File: config.mk
export PLATFORM = asap7
export DESIGN_NAME = seq_div
export DESIGN_NICKNAME = d
export VERILOG_FILES = /design/src/rtl/seq_div_pkg.sv /design/src/rtl/seq_div_lzc.sv /design/src/rtl/seq_div.sv
export SDC_FILE = /design/constraint.sdc
export NUM_CORES = 1
export LEC_CHECK = 0
export ABC_AREA = 1
export BUFFER_PORTS_ARGS = -buffer_cell BUFx3_ASAP7_75t_R
export CAP_MARGIN = 20
export CORE_MARGIN = 3
export CORE_UTILIZATION = 29
export CORNER = TC
export CTS_CLUSTER_DIAMETER = 10
export CTS_CLUSTER_SIZE = 25
export DETAILED_ROUTE_END_ITERATION = 8
export PLACE_DENSITY_LB_ADDON = 0.25
export SYNTH_ARGS = -nofsm -noshare
export SYNTH_HDL_FRONTEND = slang
export SYNTH_SLANG_ARGS = --single-unit
File: constraint.sdc
# times in ps, capacitances in fF
create_clock -name clk -period 910 [get_ports clk]
set_input_delay 45.5 -clock clk [delete_from_list [all_inputs] [get_ports clk]]
set_output_delay 45.5 -clock clk [all_outputs]
set_load 5 [all_outputs]
File: src/rtl/seq_div_pkg.sv
// Shared types and helpers for the seq_div signed restoring divider.
package seq_div_pkg;

  typedef enum logic [1:0] {
    IDLE = 2'd0,
    CALC = 2'd1,
    FIX  = 2'd2,
    DONE = 2'd3
  } state_t;

  function automatic int calc_cnt_w(input int n);
    return (n > 1) ? $clog2(n) : 1;
  endfunction

  // Helpers work on a 64-bit sign-extended value; callers size-cast the result back.
  function automatic logic [63:0] neg64(input logic [63:0] x);
    return ~x + 64'd1;
  endfunction

  function automatic logic [63:0] abs64(input logic [63:0] x);
    return x[63] ? neg64(x) : x;
  endfunction

endpackage

File: src/rtl/seq_div_lzc.sv
// Priority encoder: index of the most significant set bit (0 when the input is zero).
module seq_div_lzc #(
  parameter int WIDTH = 16,
  parameter int IDX_W = 4
) (
  input  logic [WIDTH-1:0] i_val,
  output logic [IDX_W-1:0] o_idx
);

  always_comb begin
    o_idx = '0;
    for (int i = 0; i < WIDTH; i++) begin
      if (i_val[i]) o_idx = IDX_W'(i);
    end
  end

endmodule

File: src/rtl/seq_div.sv
// Iterative signed restoring divider, one quotient bit per clock, valid/ready on both sides.
// Build option SEQ_DIV_EARLY_TERM_EN skips the leading-zero iterations of |dividend|.
module seq_div
  import seq_div_pkg::*;
#(
  parameter int WIDTH_N = 16,
  parameter int WIDTH_D = 8
) (
  input  logic                      clk,
  input  logic                      rst_n,
  input  logic                      in_valid,
  output logic                      in_ready,
  input  logic signed [WIDTH_N-1:0] din_n,
  input  logic signed [WIDTH_D-1:0] din_d,
  output logic                      out_valid,
  input  logic                      out_ready,
  output logic        [WIDTH_N-1:0] dout_q,
  output logic        [WIDTH_D-1:0] dout_r,
  output logic                      div_by_zero
);

  localparam int CNT_W = calc_cnt_w(WIDTH_N);

  state_t               r_state, w_state_nx;
  logic                 r_sign_n, r_sign_d;
  logic [WIDTH_N-1:0]   r_n, r_q, r_dout_q;
  logic [WIDTH_D-1:0]   r_d, r_rem, r_dout_r;
  logic [CNT_W-1:0]     r_cnt;
  logic                 r_out_valid, r_dbz;

  logic [WIDTH_N-1:0]   w_n_abs, w_q_res;
  logic [WIDTH_D-1:0]   w_d_abs, w_r_res, w_rem_nx;
  logic [WIDTH_D:0]     w_rem_sh;
  logic [CNT_W-1:0]     w_cnt_start;
  logic                 w_d_zero, w_accept, w_fits;

  assign w_n_abs  = WIDTH_N'(abs64(64'(din_n)));
  assign w_d_abs  = WIDTH_D'(abs64(64'(din_d)));
  assign w_d_zero = (din_d == '0);
  assign w_accept = in_valid && (r_state == IDLE);

`ifdef SEQ_DIV_EARLY_TERM_EN
  seq_div_lzc #(.WIDTH(WIDTH_N), .IDX_W(CNT_W)) u_lzc (
    .i_val (w_n_abs),
    .o_idx (w_cnt_start)
  );
`else
  assign w_cnt_start = CNT_W'(WIDTH_N - 1);
`endif

  // Remainder stays below |d| <= 2^(WIDTH_D-1), so the shifted value fits WIDTH_D+1 bits.
  assign w_rem_sh = {r_rem, r_n[r_cnt]};
  assign w_fits   = (w_rem_sh >= {1'b0, r_d});
  assign w_rem_nx = w_fits ? WIDTH_D'(w_rem_sh - {1'b0, r_d}) : w_rem_sh[WIDTH_D-1:0];

  assign w_q_res = (r_sign_n ^ r_sign_d) ? WIDTH_N'(neg64(64'(r_q))) : r_q;
  assign w_r_res = r_sign_n ? WIDTH_D'(neg64(64'(r_rem))) : r_rem;

  always_ff @(posedge clk or negedge rst_n) begin
    if (!rst_n) r_state <= IDLE;
    else        r_state <= w_state_nx;
  end

  always_comb begin
    w_state_nx = r_state;
    case (r_state)
      IDLE: if (in_valid) w_state_nx = w_d_zero ? DONE : CALC;
      CALC: if (r_cnt == '0) w_state_nx = FIX;
      FIX:  w_state_nx = DONE;
      DONE: if (r_out_valid && out_ready) w_state_nx = IDLE;
      default: w_state_nx = IDLE;
    endcase
  end

  always_ff @(posedge clk or negedge rst_n) begin
    if (!rst_n) begin
      r_sign_n    <= 1'b0;
      r_sign_d    <= 1'b0;
      r_n         <= '0;
      r_d         <= '0;
      r_q         <= '0;
      r_rem       <= '0;
      r_cnt       <= '0;
      r_dout_q    <= '0;
      r_dout_r    <= '0;
      r_out_valid <= 1'b0;
      r_dbz       <= 1'b0;
    end else begin
      case (r_state)
        IDLE: if (w_accept) begin
          r_sign_n <= din_n[WIDTH_N-1];
          r_sign_d <= din_d[WIDTH_D-1];
          r_n      <= w_n_abs;
          r_d      <= w_d_abs;
          r_cnt    <= w_cnt_start;
          r_q      <= '0;
          // Zero divisor parks the raw dividend low bits here for the result load in DONE.
          r_rem    <= w_d_zero ? din_n[WIDTH_D-1:0] : '0;
        end
        CALC: begin
          r_rem <= w_rem_nx;
          r_q   <= {r_q[WIDTH_N-2:0], w_fits};
          r_cnt <= r_cnt - CNT_W'(1);
        end
        FIX: begin
          r_dout_q    <= w_q_res;
          r_dout_r    <= w_r_res;
          r_dbz       <= 1'b0;
          r_out_valid <= 1'b1;
        end
        DONE: begin
          // DONE without a valid result can only come from the zero-divisor path.
          if (!r_out_valid) begin
            r_dout_q    <= '1;
            r_dout_r    <= r_rem;
            r_dbz       <= 1'b1;
            r_out_valid <= 1'b1;
          end else if (out_ready) begin
            r_out_valid <= 1'b0;
          end
        end
        default: ;
      endcase
    end
  end

  assign in_ready    = (r_state == IDLE);
  assign out_valid   = r_out_valid;
  assign dout_q      = r_dout_q;
  assign dout_r      = r_dout_r;
  assign div_by_zero = r_dbz;

endmodule

File: asap7_excerpts/config.mk
# Some lines of asap7/config.mk
# The design's config.mk overrides what is set with ?=.
export DONT_USE_CELLS          = *x1p*_ASAP7* *xp*_ASAP7*
export DONT_USE_CELLS          += SDF* ICG*
export IO_PLACER_H             ?= M4
export IO_PLACER_V             ?= M5
export PLACE_DENSITY ?= 0.60
export MIN_ROUTING_LAYER       ?= M2
export MIN_CLK_ROUTING_LAYER   ?= M4
export MAX_ROUTING_LAYER       ?= M7
File: asap7_excerpts/tech.lef
# Some lines of asap7/lef/asap7_tech_1x_201209.lef
LAYER M1
  TYPE ROUTING ;
  DIRECTION VERTICAL ;
  PITCH 0.036 ;
  WIDTH 0.018 ;
END M1
LAYER M2
  TYPE ROUTING ;
  DIRECTION HORIZONTAL ;
  WIDTH 0.018 ;
  PITCH 0.045 0.036 ;
END M2
LAYER M3
  TYPE ROUTING ;
  DIRECTION VERTICAL ;
  PITCH 0.036 ;
  WIDTH 0.018 ;
END M3
LAYER M4
  TYPE ROUTING ;
  DIRECTION HORIZONTAL ;
  PITCH 0.048 ;
  WIDTH 0.024 ;
END M4
LAYER M5
  TYPE ROUTING ;
  DIRECTION VERTICAL ;
  PITCH 0.048 ;
  WIDTH 0.024 ;
END M5
LAYER M6
  TYPE ROUTING ;
  DIRECTION HORIZONTAL ;
  PITCH 0.064 ;
  WIDTH 0.032 ;
END M6
LAYER M7
  TYPE ROUTING ;
  DIRECTION VERTICAL ;
  PITCH 0.064 ;
  WIDTH 0.032 ;
  TYPE ROUTING ;
  DIRECTION VERTICAL ;
END M7
# Some lines of asap7/lef/asap7sc7p5t_28_R_1x_220121a.lef
SITE asap7sc7p5t
  CLASS CORE ;
  SIZE 0.054 BY 0.270 ;
END asap7sc7p5t
File: asap7_excerpts/setRC.tcl
# Some lines of asap7/setRC.tcl
# kohm/um and fF/um, for estimates until the routed wires are extracted.
set_layer_rc -layer M2 -resistance 4.62311E-02 -capacitance 1.84542E-01
set_layer_rc -layer M3 -resistance 3.63251E-02 -capacitance 1.53955E-01
set_layer_rc -layer M4 -resistance 2.03083E-02 -capacitance 1.89434E-01
set_layer_rc -layer M5 -resistance 1.93005E-02 -capacitance 1.71593E-01
set_layer_rc -layer M6 -resistance 1.18619E-02 -capacitance 1.76146E-01
set_layer_rc -layer M7 -resistance 1.25311E-02 -capacitance 1.47030E-01
set_wire_rc -signal -resistance 3.23151E-02 -capacitance 1.73323E-01
set_wire_rc -clock -resistance 5.13971E-02 -capacitance 1.44549E-01
File: asap7_excerpts/cells.lib
/* Excerpt of the cell library that the flow read, with its values unchanged. It holds, for a
   selection of cell families, the type with the most instances after synthesis (run 1). Some cells
   of the worst setup path after layout (run 1) are included. Delay tables are given for some arcs
   of that path. Where several tables fit an arc's edges, the slowest sets its delay; tables that
   set no delay on this path are left out. The other tables are samples, cut to their first index
   points. All files have the units and conditions of the first. Other cells, attributes and tables
   are omitted. */
/* asap7/lib/NLDM/asap7sc7p5t_AO_RVT_TT_nldm_211120.lib.gz */
library (asap7sc7p5t_AO_RVT_TT_nldm_211120) {
  delay_model : table_lookup;
  capacitive_load_unit (1,ff);
  leakage_power_unit : "1pW";
  time_unit : "1ps";
  voltage_unit : "1V";
  nom_temperature : 25;
  nom_voltage : 0.7;
  operating_conditions (PVT_0P7V_25C) {
    process : 1;
    temperature : 25;
    voltage : 0.7;
  }
  lu_table_template (delay_template_7x7_x1) {
    variable_1 : input_net_transition;
    variable_2 : total_output_net_capacitance;
  }
  power_lut_template (power_template_7x7_x1) {
    variable_1 : input_transition_time;
    variable_2 : total_output_net_capacitance;
  }
  cell (AO21x1_ASAP7_75t_R) {
    area : 0.08748;
    leakage_power () {
      value : 121.333;
    }
    pin (Y) {
      direction : output;
      function : "(A1 * A2) + (B)";
      max_capacitance : 46.08;
      internal_power () {
        related_pin : "B";
        when : "(!A1 * !A2)";
        rise_power (power_template_7x7_x1) {
          index_1 ("5, 10");
          index_2 ("0.72, 1.44, 2.88");
          values ( \
            "0.101072, 0.105126, 0.108445", \
            "0.096912, 0.100737, 0.104178" \
          );
        }
      }
    }
    pin (A1) {
      direction : input;
      capacitance : 0.556025;
    }
    pin (A2) {
      direction : input;
      capacitance : 0.57002;
    }
    pin (B) {
      direction : input;
      capacitance : 0.570737;
    }
  }
  cell (AOI22x1_ASAP7_75t_R) {
    area : 0.1458;
    pin (Y) {
      direction : output;
      function : "(!A1 * !B1) + (!A1 * !B2) + (!A2 * !B1) + (!A2 * !B2)";
      max_capacitance : 46.08;
      timing () {
        related_pin : "A1";
        timing_sense : negative_unate;
        timing_type : combinational;
        when : "(A2 * !B1 * B2)";
        cell_fall (delay_template_7x7_x1) {
          index_1 ("5, 10, 20, 40, 80, 160, 320");
          index_2 ("0.72, 1.44, 2.88, 5.76, 11.52, 23.04, 46.08");
          values ( \
            "7.95651, 10.1109, 14.3273, 22.6433, 39.0883, 71.7443, 137.02", \
            "9.10115, 11.2783, 15.5261, 23.882, 40.3379, 73.0052, 138.259", \
            "10.8789, 13.3839, 17.9041, 26.2946, 42.8086, 75.345, 140.655", \
            "13.5818, 16.5979, 21.8765, 31.0413, 47.6281, 80.3116, 145.644", \
            "17.251, 21.2281, 27.7855, 38.6413, 57.0949, 89.8961, 155.183", \
            "21.8957, 27.2972, 36.0388, 50.0609, 72.1924, 108.816, 174.858", \
            "27.2267, 34.4821, 46.2901, 65.1644, 93.8909, 138.649, 212.857" \
          );
        }
      }
    }
    pin (A1) {
      direction : input;
      capacitance : 1.07125;
    }
    pin (A2) {
      direction : input;
      capacitance : 1.20547;
    }
    pin (B1) {
      direction : input;
      capacitance : 0.977455;
    }
    pin (B2) {
      direction : input;
      capacitance : 1.12135;
    }
  }
}
/* asap7/lib/NLDM/asap7sc7p5t_INVBUF_RVT_TT_nldm_220122.lib.gz */
library (asap7sc7p5t_INVBUF_RVT_TT_nldm_211120) {
  cell (INVx1_ASAP7_75t_R) {
    area : 0.04374;
    leakage_power () {
      value : 51.1588;
    }
    pin (Y) {
      direction : output;
      function : "!A";
      max_capacitance : 46.08;
    }
    pin (A) {
      direction : input;
      capacitance : 0.619928;
    }
  }
}
/* asap7/lib/NLDM/asap7sc7p5t_OA_RVT_TT_nldm_211120.lib.gz */
library (asap7sc7p5t_OA_RVT_TT_nldm_211120) {
  lu_table_template (delay_template_7x7_x1) {
    variable_1 : input_net_transition;
    variable_2 : total_output_net_capacitance;
  }
  cell (OAI21x1_ASAP7_75t_R) {
    area : 0.11664;
    pin (Y) {
      direction : output;
      function : "(!A1 * !A2) + (!B)";
      max_capacitance : 46.08;
      timing () {
        related_pin : "A1";
        timing_sense : negative_unate;
        timing_type : combinational;
        cell_rise (delay_template_7x7_x1) {
          index_1 ("5, 10, 20, 40, 80, 160, 320");
          index_2 ("0.72, 1.44, 2.88, 5.76, 11.52, 23.04, 46.08");
          values ( \
            "10.3316, 13.1814, 18.8372, 30.0249, 52.3277, 96.8692, 185.869", \
            "11.8486, 14.727, 20.4185, 31.5702, 53.9106, 98.4307, 187.404", \
            "14.9952, 18.023, 23.7343, 34.8714, 57.1136, 101.681, 190.586", \
            "19.4931, 23.4895, 30.292, 41.7025, 63.7443, 108.134, 197.146", \
            "25.6414, 30.8957, 39.9554, 54.438, 77.4349, 121.961, 210.727", \
            "34.0132, 41.0289, 53.0984, 72.1754, 102.44, 149.52, 238.686", \
            "46.4748, 55.475, 71.1027, 96.6761, 136.315, 198.535, 293.891" \
          );
        }
      }
    }
    pin (A1) {
      direction : input;
      capacitance : 1.1124;
    }
    pin (A2) {
      direction : input;
      capacitance : 0.952497;
    }
    pin (B) {
      direction : input;
      capacitance : 1.25069;
    }
  }
}
/* asap7/lib/NLDM/asap7sc7p5t_SEQ_RVT_TT_nldm_220123.lib */
library (asap7sc7p5t_SEQ_RVT_TT_nldm_220123) {
  power_lut_template (passive_power_template_7x1) {
    variable_1 : input_transition_time;
  }
  cell (DFFASRHQNx1_ASAP7_75t_R) {
    area : 0.37908;
    leakage_power () {
      value : 288.555;
    }
    pin (QN) {
      direction : output;
      function : "IQN";
      max_capacitance : 46.08;
    }
    pin (CLK) {
      direction : input;
      capacitance : 0.462899;
      internal_power () {
        when : "(!D * !RESETN * !SETN * !QN)";
        rise_power (passive_power_template_7x1) {
          index_1 ("5, 10, 20");
          values ( \
            "0.267014, 0.264108, 0.259228" \
          );
        }
      }
    }
    pin (D) {
      direction : input;
      capacitance : 0.561679;
    }
    pin (RESETN) {
      direction : input;
      capacitance : 0.73979;
    }
    pin (SETN) {
      direction : input;
      capacitance : 1.07945;
    }
    ff (IQN,IQNN) {
      clear : "!SETN";
      clocked_on : "CLK";
      next_state : "!D";
      preset : "!RESETN";
    }
  }
}
-- After elaboration in Yosys (flattened, before gate mapping)
Cells that the tools add are included.
- equal/unequal tests: 8
- multiplexer cells: 28
- reduce and logical (&&, ||, !) cells: 11
- bitwise operators: 5
- add/sub/neg operators: 6
- magnitude comparators: 2
- operators with widths (operator ; count):
    $mux 16 ; 4
    $pmux 16 s2 ; 2
    $mux 8 ; 6
    $add 16x1->16 const B ; 2
    $not 16->16 ; 2
    $pmux 8 s2 ; 2
    $add 8x1->8 const B ; 2
    $not 8->8 ; 2
    $ge 9x8->1 ; 1
    $logic_not 8->1 ; 1
    $mux 2 ; 4
    $ne 2x2->1 const B ; 4
    $pmux 2 s4 ; 1
    $pmux 4 s2 ; 1
    $sub 8x8->8 ; 1
    $reduce_and 2->1 ; 3
    $lt 4x5->1 const B ; 1
    $bmux 1 s4 ; 1
    $eq 2x2->1 const B ; 2
    $logic_not 4->1 ; 1
    $mux 1 ; 4
    $mux 4 ; 1
    $pmux 1 s2 ; 2
    $reduce_bool 2->1 ; 2
    7 further kinds ; 8
- bits of input ports: 28
- bits in registers: 82
- output and inout bits: 27

-- Logic depth before layout (Yosys ltp)
Gate-level depths: netlist (run 1).
- word-level depth: 5
- gate-level depth with buffers: 17
- mapped depth without buffers: 16

-- Worst setup path after synthesis (run 1)
Ideal clock, no wire load.
- path kind: flip-flop to flip-flop
- start: register r_cnt[0]
- end: register r_rem[6]
- setup time: 24.0 ps
- data arrival time: 390.3 ps
- required time: 886.0 ps
- period minus slack after synthesis: 414.3 ps
- stages on the path, launching flop included: 18
- slack: 495.7 ps
- cells stage by stage: DFFASRHQNx1 > INVx3 > NAND2x1 > NAND2x1 > AOI21x1 > OAI21x1 > NAND2x2 > OR2x2 > BUFx6f > FAx1 > INVx1 > AO21x1 > NAND2x1 > AOI22x1 > XOR2x2 > NAND2x1 > NAND2x1 > AOI21x1
- longest elaborated chain between the ends: 5
- elaborated cells between the ends (all ways): 6
- those cells by class: 1 x add/sub; 1 x order compare; 4 x mux
- RTL lines (element ; line ; RTL):
    start: declaration ; seq_div.sv:28 ; logic [CNT_W-1:0] r_cnt;
    start signal: assignment ; seq_div.sv:95 ; r_cnt <= w_cnt_start;
    start signal: assignment ; seq_div.sv:103 ; r_cnt <= r_cnt - CNT_W'(1);
    $bmux 1 s4 * ; seq_div.sv:52 ; assign w_rem_sh = {r_rem, r_n[r_cnt]};
    $mux 1 (not written as such) * ; seq_div.sv:52 ;
    $sub 8x8->8 or $ge 9x8->1 (tied branches) ; seq_div.sv:54, seq_div.sv:53 ;
    $mux 8 * ; seq_div.sv:54 ; assign w_rem_nx = w_fits ? WIDTH_D'(w_rem_sh - {1'b0, r_d}) : w_rem_sh[WIDTH_D-1:0];
    $pmux 8 s2 * ; seq_div.sv:89 ; case (r_state)
    end signal: assignment ; seq_div.sv:98 ; r_rem <= w_d_zero ? din_n[WIDTH_D-1:0] : '0;
    end signal: assignment ; seq_div.sv:101 ; r_rem <= w_rem_nx;
    end: declaration ; seq_div.sv:27 ; logic [WIDTH_D-1:0] r_d, r_rem, r_dout_r;
Mark *: on every way between the ends. The rest lies on a longest branch, timed or not. The select of a mux whose other input is x is not followed.
A chain may end at the register's enable or synchronous reset.

-- Worst setup path after layout (run 1)
Same ends and word-level chain as after synthesis.

-- The excerpt's cells in the synthesized netlist (run 1)
- cells by type (cell type ; count ; total area (µm²)):
    INVx1 ; 93 ; 4.068
    DFFASRHQNx1 ; 82 ; 31.085
    AO21x1 ; 65 ; 5.686
    OAI21x1 ; 24 ; 2.799
    AOI22x1 ; 10 ; 1.458
    other types (27) ; 316 ; 33.505
    total ; 590 ; 78.601

-- Cell delays on the worst setup path of the routed design (run 1)
Extracted parasitics: loads include the wires, and delays are computed at the effective capacitance, not at the whole load.
- path kind: flip-flop to flip-flop
- clock arrival at the launching flip-flop: 65.4 ps
- arc by arc (cell type ; timing arc ; edges ; wire delay to the input (ps) ; input transition (ps) ; fanout ; output load (fF) ; arc delay (ps)):
    DFFASRHQNx1 ; CLK->QN ; rise->fall ; 0.0 ; 26.4 ; 13 ; 15.57 ; 120.9
    INVx3 ; A->Y ; fall->rise ; 4.0 ; 126.9 ; 8 ; 8.78 ; 46.0
    NAND2x1 ; B->Y ; rise->fall ; 0.6 ; 58.0 ; 1 ; 1.11 ; 16.8
    NAND2x1 ; A->Y ; fall->rise ; 0.1 ; 20.1 ; 1 ; 1.41 ; 18.6
    AOI21x1 ; A1->Y ; rise->fall ; 0.2 ; 22.8 ; 1 ; 1.18 ; 14.5
    OAI21x1 ; A1->Y ; fall->rise ; 0.1 ; 20.5 ; 1 ; 2.12 ; 20.8
    NAND2x2 ; B->Y ; rise->fall ; 0.2 ; 27.3 ; 4 ; 4.28 ; 16.9
    OR2x2 ; B->Y ; fall->fall ; 0.7 ; 21.8 ; 3 ; 3.94 ; 33.2
    FAx1 ; CI->CON ; fall->rise ; 0.3 ; 21.1 ; 2 ; 1.80 ; 32.1
    INVx1 ; A->Y ; rise->fall ; 0.1 ; 55.5 ; 1 ; 0.57 ; 13.8
    AO21x1 ; A1->Y ; fall->fall ; 0.0 ; 15.3 ; 2 ; 1.78 ; 27.1
    NAND2x1 ; B->Y ; fall->rise ; 0.1 ; 17.1 ; 2 ; 1.80 ; 17.2
    AOI22x1 ; A1->Y ; rise->fall ; 0.1 ; 23.6 ; 1 ; 1.14 ; 12.9
    XOR2x2 ; A->Y ; fall->fall ; 0.1 ; 21.9 ; 1 ; 1.06 ; 30.4
    NAND2x1 ; B->Y ; fall->rise ; 0.1 ; 10.5 ; 1 ; 1.00 ; 11.5
    NAND2x1 ; A->Y ; rise->fall ; 0.0 ; 26.3 ; 1 ; 1.03 ; 12.6
    AOI21x1 ; A2->Y ; fall->rise ; 0.1 ; 12.0 ; 1 ; 0.60 ; 11.6
- data arrival time: 529.3 ps
- required time: 959.7 ps
- slack: 430.4 ps

==> results, run 1 <==
- The run finished with clean final reports.
- Counting the buffers created by CTS gives 9.
- IR analysis of the VDD net gives a maximum drop of 2.72 mV.
- The worst register-to-register path has a depth of 16.
- The estimated wirelength of the detail-placed design is 1280 µm.
- The net switching share of the total power is 0.465.
- The number of hold buffers added after CTS is 6.
- The initialized floorplan defines 60 standard-cell rows.
- The library cell with the largest summed area after synthesis is DFFASRHQNx1_ASAP7_75t_R.
- The netlist area before placement is 78.6 µm².
- The vias per cell is 6.12.
- In this run the horizontal extent of the chip is 22.5 µm.
- In this run the clock root is driven by a BUFx4_ASAP7_75t_R.
- The post-detailed-routing wire length is 1660 µm.
- The signal on the critical path passes through INVx3, NAND2x1, NAND2x1, AOI21x1, OAI21x1, NAND2x2, OR2x2, FAx1, INVx1, AO21x1, NAND2x1, AOI22x1, XOR2x2, NAND2x1, NAND2x1, AOI21x1.
- Entering global routing, the biggest net connects 64 pins.
- The CTS H-tree depth is 3.
- Setup repair after global routing left no endpoint under its margin.
- Counting flops with an async set or reset pin after synthesis yields a share of 1.00.
- The buffers inserted during post-CTS setup optimization is 0.
- Timing would allow up to 2.08 GHz.
- Before antenna repair, the detailed router went through 3 iterations.
- The signed area change from the synthesized netlist to the final layout is 16.2%.
- Setup violations remaining at the end of the flow were counted as 0.
- The die covers 505 µm².
- The routability-driven placement congestion ratio is 0.559.
- The number of storage elements in the synthesis netlist is 82.
- The area taken by multi-input logic gates is 41.3 µm².
- Of the total power, combinational logic draws 0.641.
- The global router's overall resource usage is 0.0395.
- In the post-synthesis netlist, the biggest area contributors are DFFASRHQNx1_ASAP7_75t_R 40%, XOR2x2_ASAP7_75t_R 7.8%, AO21x1_ASAP7_75t_R 7.2%.
- The starting utilization of the core area is 0.296.
- The number of pins with negative max-slew slack in the final report is 0.
- The part of the power in the clock network is 0.085.
- The internal portion of the total power is 420 µW.
- The worst hold path class is input pin to flop.
- The cell leakage power is 0.0572 µW.
- The number of DRC violations after detailed-routing iteration 0 is 111.
- The adder and majority gate portion of the synthesized area is 0.00427.
- Along the worst path, the maximum fanout reaches 13.
- The number of global-route vias before repair came to 4642.
- The portion of synthesized cell area occupied by the leading cell type is 0.395.
- The hold-critical path depth is 3.
- The tree built by TritonCTS fans out to 82 sinks.
- Of the total synthesized cell area, the portion taken by XOR and XNOR cells is 0.0918.
- The sort of element at the end of the critical path is a flop.
- In this run, post-CTS repair resized a total of 0 instances.
- Counting I/O delays and the setup requirement, the final critical path takes 480 ps.
- The sequential cells in the finished layout cover a total of 31.1 µm².
- The core outline area is 266 µm².
- The area fraction in compound gates after synthesis is 0.242.
- Clock-pin slew was measured on the worst setup and hold paths at 28 ps.
- Setup slack on the worst reg-to-reg path comes out at 430 ps.
- The wire length per cell is 1.95 µm.
- Of the total synthesized cell area, the portion taken by AND, OR, NAND and NOR gates is 0.187.
- After routing, the total negative slack on setup checks comes to 0 ps.
- The net count of the finished layout is 753.
- After filler insertion, the fill cell instance count of the layout stands at 1319.
- Of the synthesized area, sequential elements account for 0.395.
- The number of antenna diodes is 0.
- The source of the worst hold timing path is din_d[6].
- The arrival time of data at the critical path endpoint is 529 ps.
- The worst-margin pin slew is 207 ps.
- The post-synthesis cell count is 590.
- The largest single stage delay on the critical path is 121 ps.
- The number of routed nets with antenna violations is 0.
- During I/O placement, the number of pins put on the boundary was 55.
- The number of different library cells used by synthesis comes to 32.
- The most used flip-flop cell after synthesis is DFFASRHQNx1_ASAP7_75t_R.
- The total of buffers placed on input and output ports is 54.
- The first global-routing pass estimated 2560 µm of wire.
- By instance count, the cell type seen most on the critical path is NAND2x1_ASAP7_75t_R.
- Power spread over the standard cell area amounts to 8580 nW/µm².
- The proportion of layout cells with a drive suffix above 1 is 0.247.
- The number of synthesis warnings is 1.
- The switching power summed over all nets is 364 µW.
- The fraction of power consumed by sequential logic is 0.274.
- The final-report hold violation count is 0.
- The worst setup path is of the flop to flop kind.
- The height of the die is 22.5 µm.
- The total chip power is 784 µW.
- The slowest stage of the critical path belongs to the cell DFFASRHQNx1_ASAP7_75t_R.
- The reg-to-reg critical path startpoint is r_cnt[0].
- The number of maximum-capacitance constraint violations is 0.
- The clock tree skew after final layout is 5.20 ps.
- For hold timing, the worst endpoint is r_d[7].
- Summing over every cut layer, the via total after detailed routing is 5193.
- Data on the critical path is required at its endpoint by 960 ps.
- The dominant combinational cell family by area after synthesis is compound AO/OA/AOI/OAI gates.
- TritonCTS built the clock tree.
- The DRC violation count after routing is 0.
- The worst setup path is launched from a flop.
- The maximum buffer depth of the clock tree is 2.
- Headroom to the max-slew limit came out at 0.354.
- The sum of overflow across all layers after global routing is 0.
- At the later pin of the worst-skew pair, clock insertion delay measures 68 ps.
- In the finished design, the share of the clock period the worst path needs comes to 0.527.
- The per-instance average area after synthesis is 0.133 µm².
- The endpoint identified for the worst register-to-register timing path is r_rem[6].
==> worst max path at each step <==
stage / startpoint / slack (ps) / endpoint / cells past startpoint
3_5_place_dp: r_cnt[0] / 432 / r_rem[6] / 16
4_1_cts: r_cnt[0] / 432 / r_rem[6] / 16
5_1_grt: r_cnt[0] / 411 / r_rem[6] / 16
2_1_floorplan: r_cnt[0] / 496 / r_rem[6] / 17
6_report: r_cnt[0] / 430 / r_rem[6] / 16
3_3_place_gp: r_cnt[0] / 437 / r_rem[6] / 16
==> power groups by stage <==
stage	logic (µW)	clock network [µW]	registers (µW)
after floorplan	457	0	203
after global placement	505	0	219
after detailed placement	507	0	219
after CTS	508	68.3	216
after global routing	530	71.6	219
final	502	66.6	215
==> stage by stage <==
stage / hold WS (ps) / area, µm² / worst slack, ps / instances / utilization
finish: 6.60 / 91.4 / 430 / 849 / 0.344
CTS: 1.10 / 91.3 / 432 / 848 / 0.343
global placement: 53.9 / 88.6 / 437 / 826 / 0.333
detailed placement: 53.7 / 88.6 / 432 / 826 / 0.333
global route: 0.260 / 91.4 / 411 / 849 / 0.344
floorplan: 24.3 / 82.1 / 496 / 671 / -
==> area by class of cell <==
| class | instances | area share |
|---|---|---|
| well taps | 120 | 0.0383 |
| tie cells | 82 | 0.0393 |
| inverters | 95 | 0.0460 |
| multi-input cells | 390 | 0.452 |
| flip-flops and latches | 82 | 0.340 |
| repair buffers | 64 | 0.0602 |
| clock buffers | 9 | 0.0101 |
| clock inverters | 7 | 0.0142 |
==> cells in the final DEF (no fill, tap or decap), types with 3 or more instances in the layout <==
master / count
AND2x2_ASAP7_75t_R: 28
AND3x1_ASAP7_75t_R: 15
AO21x1_ASAP7_75t_R: 65
AO32x1_ASAP7_75t_R: 19
AOI21x1_ASAP7_75t_R: 41
AOI22x1_ASAP7_75t_R: 10
BUFx2_ASAP7_75t_R: 7
BUFx3_ASAP7_75t_R: 57
BUFx4_ASAP7_75t_R: 9
DFFASRHQNx1_ASAP7_75t_R: 82
INVx1_ASAP7_75t_R: 93
INVx3_ASAP7_75t_R: 3
NAND2x1_ASAP7_75t_R: 48
NOR2x1_ASAP7_75t_R: 55
OA21x2_ASAP7_75t_R: 18
OAI21x1_ASAP7_75t_R: 24
OR2x2_ASAP7_75t_R: 4
OR3x1_ASAP7_75t_R: 5
OR4x1_ASAP7_75t_R: 3
TIEHIx1_ASAP7_75t_R: 82
XNOR2x2_ASAP7_75t_R: 7
XOR2x2_ASAP7_75t_R: 38
==> routing by layer <==
metal	routed length, µm	track usage	up-vias
M3	738	0.0705	172
M7	0	0	-
M4	174	0.0243	22
M6	0	0	0
M1	-	-	2101
M2	729	0.0933	2898
M5	14	0.00585	0
==> worst max-delay path: cells and delay by family (launching register included) <==
kind / cells / cell delay (ps)
buffers and inverters: 2 / 60
XOR/XNOR: 1 / 30
AO/OA/AOI/OAI: 5 / 87
flip-flops: 1 / 121
adder cells (fa/ha/maj): 1 / 32
AND/OR/NAND/NOR: 7 / 127
==> synthesized netlist by cell type, drive strengths merged, types with 7 or more instances <==
master     number
INV            95
DFFASRHQN      82
AO21           65
NOR2           56
NAND2          49
AOI21          41
XOR2           38
AND2           28
OAI21          24
BUF            22
AO32           19
OA21           18
AND3           15
AOI22          10
XNOR2           7
==> logic make-up (layout without fill, tap and decap cells) <==
group                      Yosys count  count (layout)
and+or+nand+nor                    164             164
buffers and inverters              117             175
DFF                                 82              82
xor gates and xnor gates            45              45
adders and majority gates            2               2
AOI/OAI and AO/OA                  179             179
other                                1              82
==> registers in the layout, summed over array words and instances, names as in the netlist <==
| signal | cells |
|---|---|
| dout_q | 16 |
| r_n | 16 |
| r_q | 16 |
| dout_r | 8 |
| r_d | 8 |
| r_rem | 8 |
| r_cnt | 4 |
| r_state | 2 |
| div_by_zero | 1 |
| out_valid | 1 |
| r_sign_d | 1 |
| r_sign_n | 1 |
No activity file was read; power rests on OpenSTA's default activity.
==> inputs of run 2 (changes only) <==
==> constraint.sdc (replaced) <==
# times in ps, capacitances in fF
create_clock -name clk -period 390 [get_ports clk]
set_input_delay 19.5 -clock clk [delete_from_list [all_inputs] [get_ports clk]]
set_output_delay 19.5 -clock clk [all_outputs]
set_load 5 [all_outputs]
==> run 2 against run 1 <==
Compared with the run above:
- the flow now finishes with violations (hold timing, setup timing)
- sequential share of layout area is 1.5 points lower
- power is 140% higher
- routed wire length is 1.5% higher
- via count is 5.4% higher
- sequential cell count stayed put
- sequential power is 120% higher
- clock power is 140% higher
- critical endpoint unchanged
- die area stayed put
==> results, run 2 (same netlist as run 1, synthesis figures left out) <==
- The run finished, with violations left.
- The final reports fail on hold timing, setup timing.
- For this run, the slowest stage of the critical path takes 74 ps.
- The area taken by multi-input logic gates is 41.3 µm².
- The post-layout worst setup margin is -0.630 ps.
- After detailed routing, the total wire length is 1680 µm.
- The die width is 22.5 µm.
- The most prevalent standard cell on the critical path is NAND2x1_ASAP7_75t_R.
- The number of DRC violations after detailed-routing iteration 0 is 105.
- In the final layout, the share of cells above drive strength 1 is 0.300.
- For the pin with the worst max-slew slack, the measured transition is 140 ps.
- The worst pin sits at a relative slew slack of 0.562.
- Entering global routing, the biggest net connects 64 pins.
- The tightest min-delay check is of the input pin to async pin type.
- For the finished layout, the period the worst path requires is 391 ps.
- In the layout the commonest cells are 93 x INVx1_ASAP7_75t_R, 82 x DFFASRHQNx1_ASAP7_75t_R, 82 x TIEHIx1_ASAP7_75t_R, 70 x BUFx3_ASAP7_75t_R, 65 x AO21x1_ASAP7_75t_R.
- The maximum buffer depth of the clock tree is 2.
- The number of placed instances with taps included is 843.
- The congestion estimate from routability-driven global placement came to 0.530.
- Counting the fill cells in the layout gives 1313.
- The starting utilization of the core area is 0.296.
- Once detail routing completed, the nets flagged for antenna violations numbered 0.
- The utilization after layout is 0.360.
- The first global-routing pass estimated 2730 µm of wire.
- Static timing analysis puts the maximum clock frequency at 2.56 GHz.
- The endpoint identified for the worst register-to-register timing path is r_rem[6].
- The signed area change from the synthesized netlist to the final layout is 21.8%.
- The final net count is 807.
- Setup violations remaining at the end of the flow were counted as 1.
- The critical path required time is 440 ps.
- The final standard cell area without fillers is 95.7 µm².
- After floorplanning, the core was divided into 60 placement rows.
- In this run, CTS created clock tree buffers numbering 9.
- The number of iterations in the first detailed-routing pass is 3.
- The launching instance or port of the critical path is r_cnt[0].
- The sum of overflow across all layers after global routing is 0.
- The number of antenna diodes is 0.
- For this design, the sink count on the clock tree is 82.
- The H-tree was split into 3 levels.
- The worst supply voltage drop on vdd is 6.61 mV.
- Across the run, the number of max-cap violations was 0.
- The buffers inserted during post-CTS setup optimization is 0.
- In the routed layout, each cell is associated on average with a via count of 6.06.
- The total power per unit cell area is 19700 nW/µm².
- On the final layout, the worst hold slack is -3.48 ps.
- In the global route stage, overall resource usage came out at 0.0416.
- The final worst-path cycle share is 1.00.
- The total of buffers placed on input and output ports is 54.
- In this run the static leakage power is 0.0625 µW.
- The critical path ends at r_rem[6].
- The largest individual stage delay along the critical path comes from the cell DFFASRHQNx1_ASAP7_75t_R.
- The clock root buffer is BUFx4_ASAP7_75t_R.
- Data on the critical path arrives at its endpoint at 441 ps.
- The final-report hold violation count is 12.
- Summing over every cut layer, the via total after detailed routing is 5472.
- Clock-pin slew was measured on the worst setup and hold paths at 34 ps.
- Across the whole layout, storage elements account for 31.1 µm².
- In this run the standard cell core region covers 266 µm².
- The number of pins with negative max-slew slack in the final report is 0.
- The clock reaches the later pin of the worst-skew pair after 68 ps.
- Of all nets on the critical path, the largest fanout is 12.
- The path depth of the worst reg2reg path is 16.
- Dividing the detail-routed wire length by the instance count gives 1.86 µm.
- The die is 22.5 µm tall.
- The classification of the worst setup path is flop to flop.
- The reg-to-reg critical path startpoint is r_cnt[0].
- On the final layout, the worst clock skew is 5.10 ps.
- The die covers 505 µm².
- For this run, design rule violations remaining after detail routing come to 0.
- Once placement finished, the instance area stood at 90.4 µm².
- The number of global-route vias before repair came to 5067.
- The estimated wirelength of the detail-placed design is 1320 µm.
- TritonCTS built the clock tree.
- The library cell used most frequently in the layout, excluding fill and tap cells, is INVx1_ASAP7_75t_R.
- The critical path launch point type is a flop.
- Traced cell by cell, the critical path runs through BUFx6f, NOR2x1, OAI21x1, AOI21x1, OAI21x1, NAND2x2, OR2x2, FAx1, INVx1, AO21x1, NAND2x1, AOI22x1, XOR2x2, NAND2x1, NAND2x1, AOI21x1.
- Pin placement for this block handled 55 I/O pins.
- Once layout is complete, the cells apart from fillers number 903.
- Setup repair after global routing could not meet its margin everywhere.
- The worst register-to-register path has a setup slack of -0.6 ps.
- The sort of element at the end of the critical path is a flop.
run 2: power by group:
part | internal (µW) | switching, µW | total [µW]
Clock | 53.7 | 104 | 158
Sequential | 386 | 94.9 | 480
Combinational | 589 | 662 | 1250
run 2: stage by stage:
step | hold WS, ps | setup slack, ps | setup TNS (ps) | total power (µW)
after global placement | 28.8 | 2.82 | 0 | 1740
after detailed placement | 28.8 | 0.542 | 0 | 1740
after CTS | 1.24 | -1.38 | -1.38 | 1910
after floorplan | -1.66 | -24.2 | -24.2 | 1540
after global routing | 0.395 | -19.0 | -19.0 | 1990
final | -3.48 | -0.630 | -0.630 | 1890
run 2: repair_timing:
action                                 in CTS  in global routing
setup endpoints to repair                   1                  1
hold buffers                               43                  1
pin swaps                                   0                  0
gates resized for setup                     1                  0
endpoints found under the hold margin      49                  1
run 2: area by class of cell:
type                            count  share of cell area
Clock inverter                      7              0.0122
Tap cell                          120              0.0366
Inverter                           95              0.0439
Timing Repair Buffer              118               0.104
Tie cell                           82              0.0375
Sequential cell                    82               0.325
Multi-Input combinational cell    390               0.432
Clock buffer                        9             0.00960
run 2: layer usage:
| layer | vias up | global-route usage | routed length [µm] |
|---|---|---|---|
| M2 | 3064 | 0.0983 | 746 |
| M3 | 175 | 0.0748 | 742 |
| M6 | 0 | 0 | 0 |
| M5 | 0 | 0.00764 | 26 |
| M1 | 2209 | - | - |
| M7 | - | 0 | 0 |
| M4 | 24 | 0.0230 | 168 |
run 2: how the worst min path moves through the flow:
stage,to,slack (ps),depth (start not counted)
3_5_place_dp,dout_r[2],29,1
6_report,dout_q[10],-3,4
2_1_floorplan,div_by_zero,-2,0
5_1_grt,dout_q[11],0.4,4
4_1_cts,r_rem[7],1,4
3_3_place_gp,dout_r[2],29,1
run 2: worst max-delay path: cells and delay by family, from the launching register on:
| kind | cells | cell delay, ps |
|---|---|---|
| AO/OA/AOI/OAI | 6 | 95 |
| XOR/XNOR | 1 | 30 |
| adder cells (fa/ha/maj) | 1 | 27 |
| buffers and inverters | 2 | 47 |
| flip-flops | 1 | 74 |
| AND/OR/NAND/NOR | 6 | 99 |
==> inputs of run 3 (changes only) <==
--- a/config.mk
+++ b/config.mk
@@ -8,6 +8,7 @@
 export ABC_AREA = 1
 export BUFFER_PORTS_ARGS = -buffer_cell BUFx3_ASAP7_75t_R
 export CAP_MARGIN = 20
+export CORE_ASPECT_RATIO = 0.75
 export CORE_MARGIN = 3
 export CORE_UTILIZATION = 29
 export CORNER = TC
==> run 3 against run 2 <==
Compared with the run above:
- the run ends with setup timing unresolved
- core utilization is 0.26 points higher
- count of clock-buffer cells in the layout increased by 5
- fmax down 0.26%
- critical endpoint unchanged
- hold slack gained 6.9 ps
==> results, run 3 (same netlist as run 1, synthesis figures left out) <==
- The flow ran to the end, but the final reports show violations.
- The checks that failed: setup timing.
- For this block, the routed nets add up to 1730 µm of wire.
- The signed area change from the synthesized netlist to the final layout is 20.4%.
- The number of core rows is 51.
- Counting cells, the worst reg-to-reg path comes to 16.
- The proportion of layout cells with a drive suffix above 1 is 0.295.
- No sink is reached through more buffers than the 2 on the longest clock path.
- The first global-routing pass estimated 2740 µm of wire.
- The amount of wire on M4 after detailed routing is 123 µm.
- After detailed routing, the M3 layer carries 755 µm of wire.
- The final-report hold violation count is 0.
- The arrival time of data at the critical path endpoint is 439 ps.
- On the final layout, the worst clock skew is 5.15 ps.
- Clock latency on the worst-skew pair, taken at its later pin, is 66 ps.
- In the routed layout, each cell is associated on average with a via count of 6.30.
- The estimated wirelength of the detail-placed design is 1360 µm.
- In this run the tightest slew margin relative to its limit is 0.380.
- The biggest fanout along the worst timing path is 8.
- Global routing finished with a remaining overflow of 0.
- The via count of the routed design is 5536.
- In this run the static leakage power is 0.0625 µW.
- The final standard cell area without fillers is 94.6 µm².
- The routability-driven placement congestion ratio is 0.539.
- The worst hold path class is input pin to flop.
- Of the total power, the clock network draws 0.092.
- The worst supply voltage drop on vdd is 3.80 mV.
- In this run the vertical extent of the chip is 20.3 µm.
- The largest individual stage delay along the critical path comes from the cell DFFASRHQNx1_ASAP7_75t_R.
- The library cell used most frequently in the layout, excluding fill and tap cells, is INVx1_ASAP7_75t_R.
- The starting utilization of the core area is 0.301.
- In the final design database the tool counted 801 nets.
- The first detailed-routing pass took 4 iterations.
- The endpoint identified for the worst register-to-register timing path is r_rem[6].
- The number of antenna diodes is 0.
- The die width is 25.0 µm.
- TritonCTS built the clock tree.
- The tool flagged a number of max-cap violations equal to 0.
- The post-layout worst setup margin is -1.65 ps.
- The clock net in this run drives a total of 82 sinks.
- The routed length on M2 is 778 µm.
- In this run the most critical hold path is launched from din_d[6].
- For flop-to-flop paths, the worst setup slack is -2 ps.
- Counting the fill cells in the layout gives 1333.
- The internal power is 1060 µW.
- The number of pins with negative max-slew slack in the final report is 0.
- The setup violation total in the final timing report is 1.
- The critical path goes through INVx3, NOR2x1, OAI21x1, AOI21x1, OAI21x1, NAND2x2, OR2x2, FAx1, INVx1, AO21x1, NAND2x1, AOI22x1, XOR2x2, NAND2x1, NAND2x1, AOI21x1.
- The wire length per cell is 1.96 µm.
- The critical path's largest stage delay is 75 ps.
- The worst-margin pin slew is 198 ps.
- The maximum clock frequency is 2.55 GHz.
- Clock tree synthesis selected as its root buffer the cell BUFx4_ASAP7_75t_R.
- The die covers 507 µm².
- Setup repair after global routing could not meet its margin everywhere.
- The classification of the worst setup path is flop to flop.
- The post-route worst hold slack is 3.42 ps.
- The number of placed instances with taps included is 826.
- The total power per unit cell area is 20200 nW/µm².
- The power share of the combinational group is 0.658.
- The net switching share of the total power is 0.445.
- The fraction of power consumed by sequential logic is 0.249.
- During I/O placement, the number of pins put on the boundary was 55.
- In this run the worst setup path begins at r_cnt[0].
- In this run the cell area measured after placement is 89.9 µm².
- The number of global-route vias before repair is 5060.
- Clock-pin slew was measured on the worst setup and hold paths at 27 ps.
- The path with the worst hold slack has its endpoint at r_d[7].
- The clock period minus final worst setup slack is 392 ps.
- The number of cells in the finished layout apart from fillers is 879.
- Leaving out fill and tap cells, the most frequent cells in the layout are 93 x INVx1_ASAP7_75t_R, 82 x DFFASRHQNx1_ASAP7_75t_R, 82 x TIEHIx1_ASAP7_75t_R, 73 x BUFx3_ASAP7_75t_R, 65 x AO21x1_ASAP7_75t_R.
- Entering global routing, the biggest net connects 44 pins.
- After detailed routing, the number of remaining DRC violations is 0.
- The hold-critical path depth is 4.
- The total chip power is 1910 µW.
- In the global route stage, overall resource usage came out at 0.0422.
- By instance count, the cell type seen most on the critical path is NAND2x1_ASAP7_75t_R.
- The number of DRC violations after detailed-routing iteration 0 is 111.
- The reg-to-reg critical path startpoint is r_cnt[0].
- The utilization after layout is 0.362.
- The final worst-path cycle share is 1.00.
- After floorplanning, the core was sized to cover 261 µm².
- The CTS H-tree depth is 3.
- The number of routed nets with antenna violations is 0.
- STA classifies the critical path startpoint as a flop.
- The number of buffers created by CTS is 9.
- Port buffering added 54 buffers.
- STA classifies the critical path endpoint as a flop.
- The analysis attributes to net switching a power of 851 µW.
- For the worst setup path, the data required time is 438 ps.
[run 3: cell count changes in the layout (fill, tap and decap cells not counted), sizes merged]
cell,delta
BUF,-1
INV,-3
CKINVDC,-2
[run 3: final cells by class]
class                   count  area, µm²  share of cell area
clock buffers              14       1.81              0.0191
clock inverters             2      0.160             0.00170
inverters                  95       4.20              0.0444
multi-input cells         390       41.3               0.437
flip-flops and latches     82       31.1               0.329
well taps                 102       2.97              0.0314
tie cells                  82       3.59              0.0379
repair buffers            112       9.45              0.0999
[run 3: critical path, delay by kind of cell, from the launching register on]
| family | cells | cell delay, ps |
|---|---|---|
| AO/OA/AOI/OAI | 6 | 100 |
| adder cells (fa/ha/maj) | 1 | 28 |
| AND/OR/NAND/NOR | 6 | 99 |
| buffers and inverters | 2 | 40 |
| flip-flops | 1 | 75 |
| XOR/XNOR | 1 | 30 |
[run 3: stage by stage]
stage,setup TNS [ps],setup WS (ps)
2_1_floorplan,-24.2,-24.2
3_3_place_gp,0,4.03
3_5_place_dp,-2.20,-2.20
4_1_cts,-1.97,-1.97
5_1_grt,-23.5,-23.5
6_report,-1.65,-1.65
[run 3: metal layers]
metal	track usage	vias up	share of wire
M7	0	-	0
M6	0	0	0
M4	0.0141	41	0.071
M3	0.0741	200	0.44
M2	0.104	3098	0.45
M5	0.0143	0	0.041
M1	-	2197	-
[run 3: power groups by stage]
stage | clock network [µW] | logic (µW) | registers, µW
after floorplan | 0 | 1070 | 474
final | 177 | 1260 | 477
after global placement | 0 | 1260 | 487
after detailed placement | 0 | 1260 | 486
after global routing | 188 | 1330 | 486
after CTS | 181 | 1270 | 479
[run 3: worst max path at each step]
stage	endpoint	slack [ps]
after floorplan	r_rem[6]	-24
after detailed placement	r_rem[6]	-2
after CTS	r_rem[6]	-2
final	r_rem[6]	-2
after global routing	r_rem[6]	-23
after global placement	r_rem[6]	4
[run 3: timing repair]
action / CTS / global route
resized for setup: 1 / 0
hold buffers: 35 / 1
endpoints found under the setup margin: 1 / 1
setup buffers: 1 / 0
endpoints found under the hold margin: 68 / 1
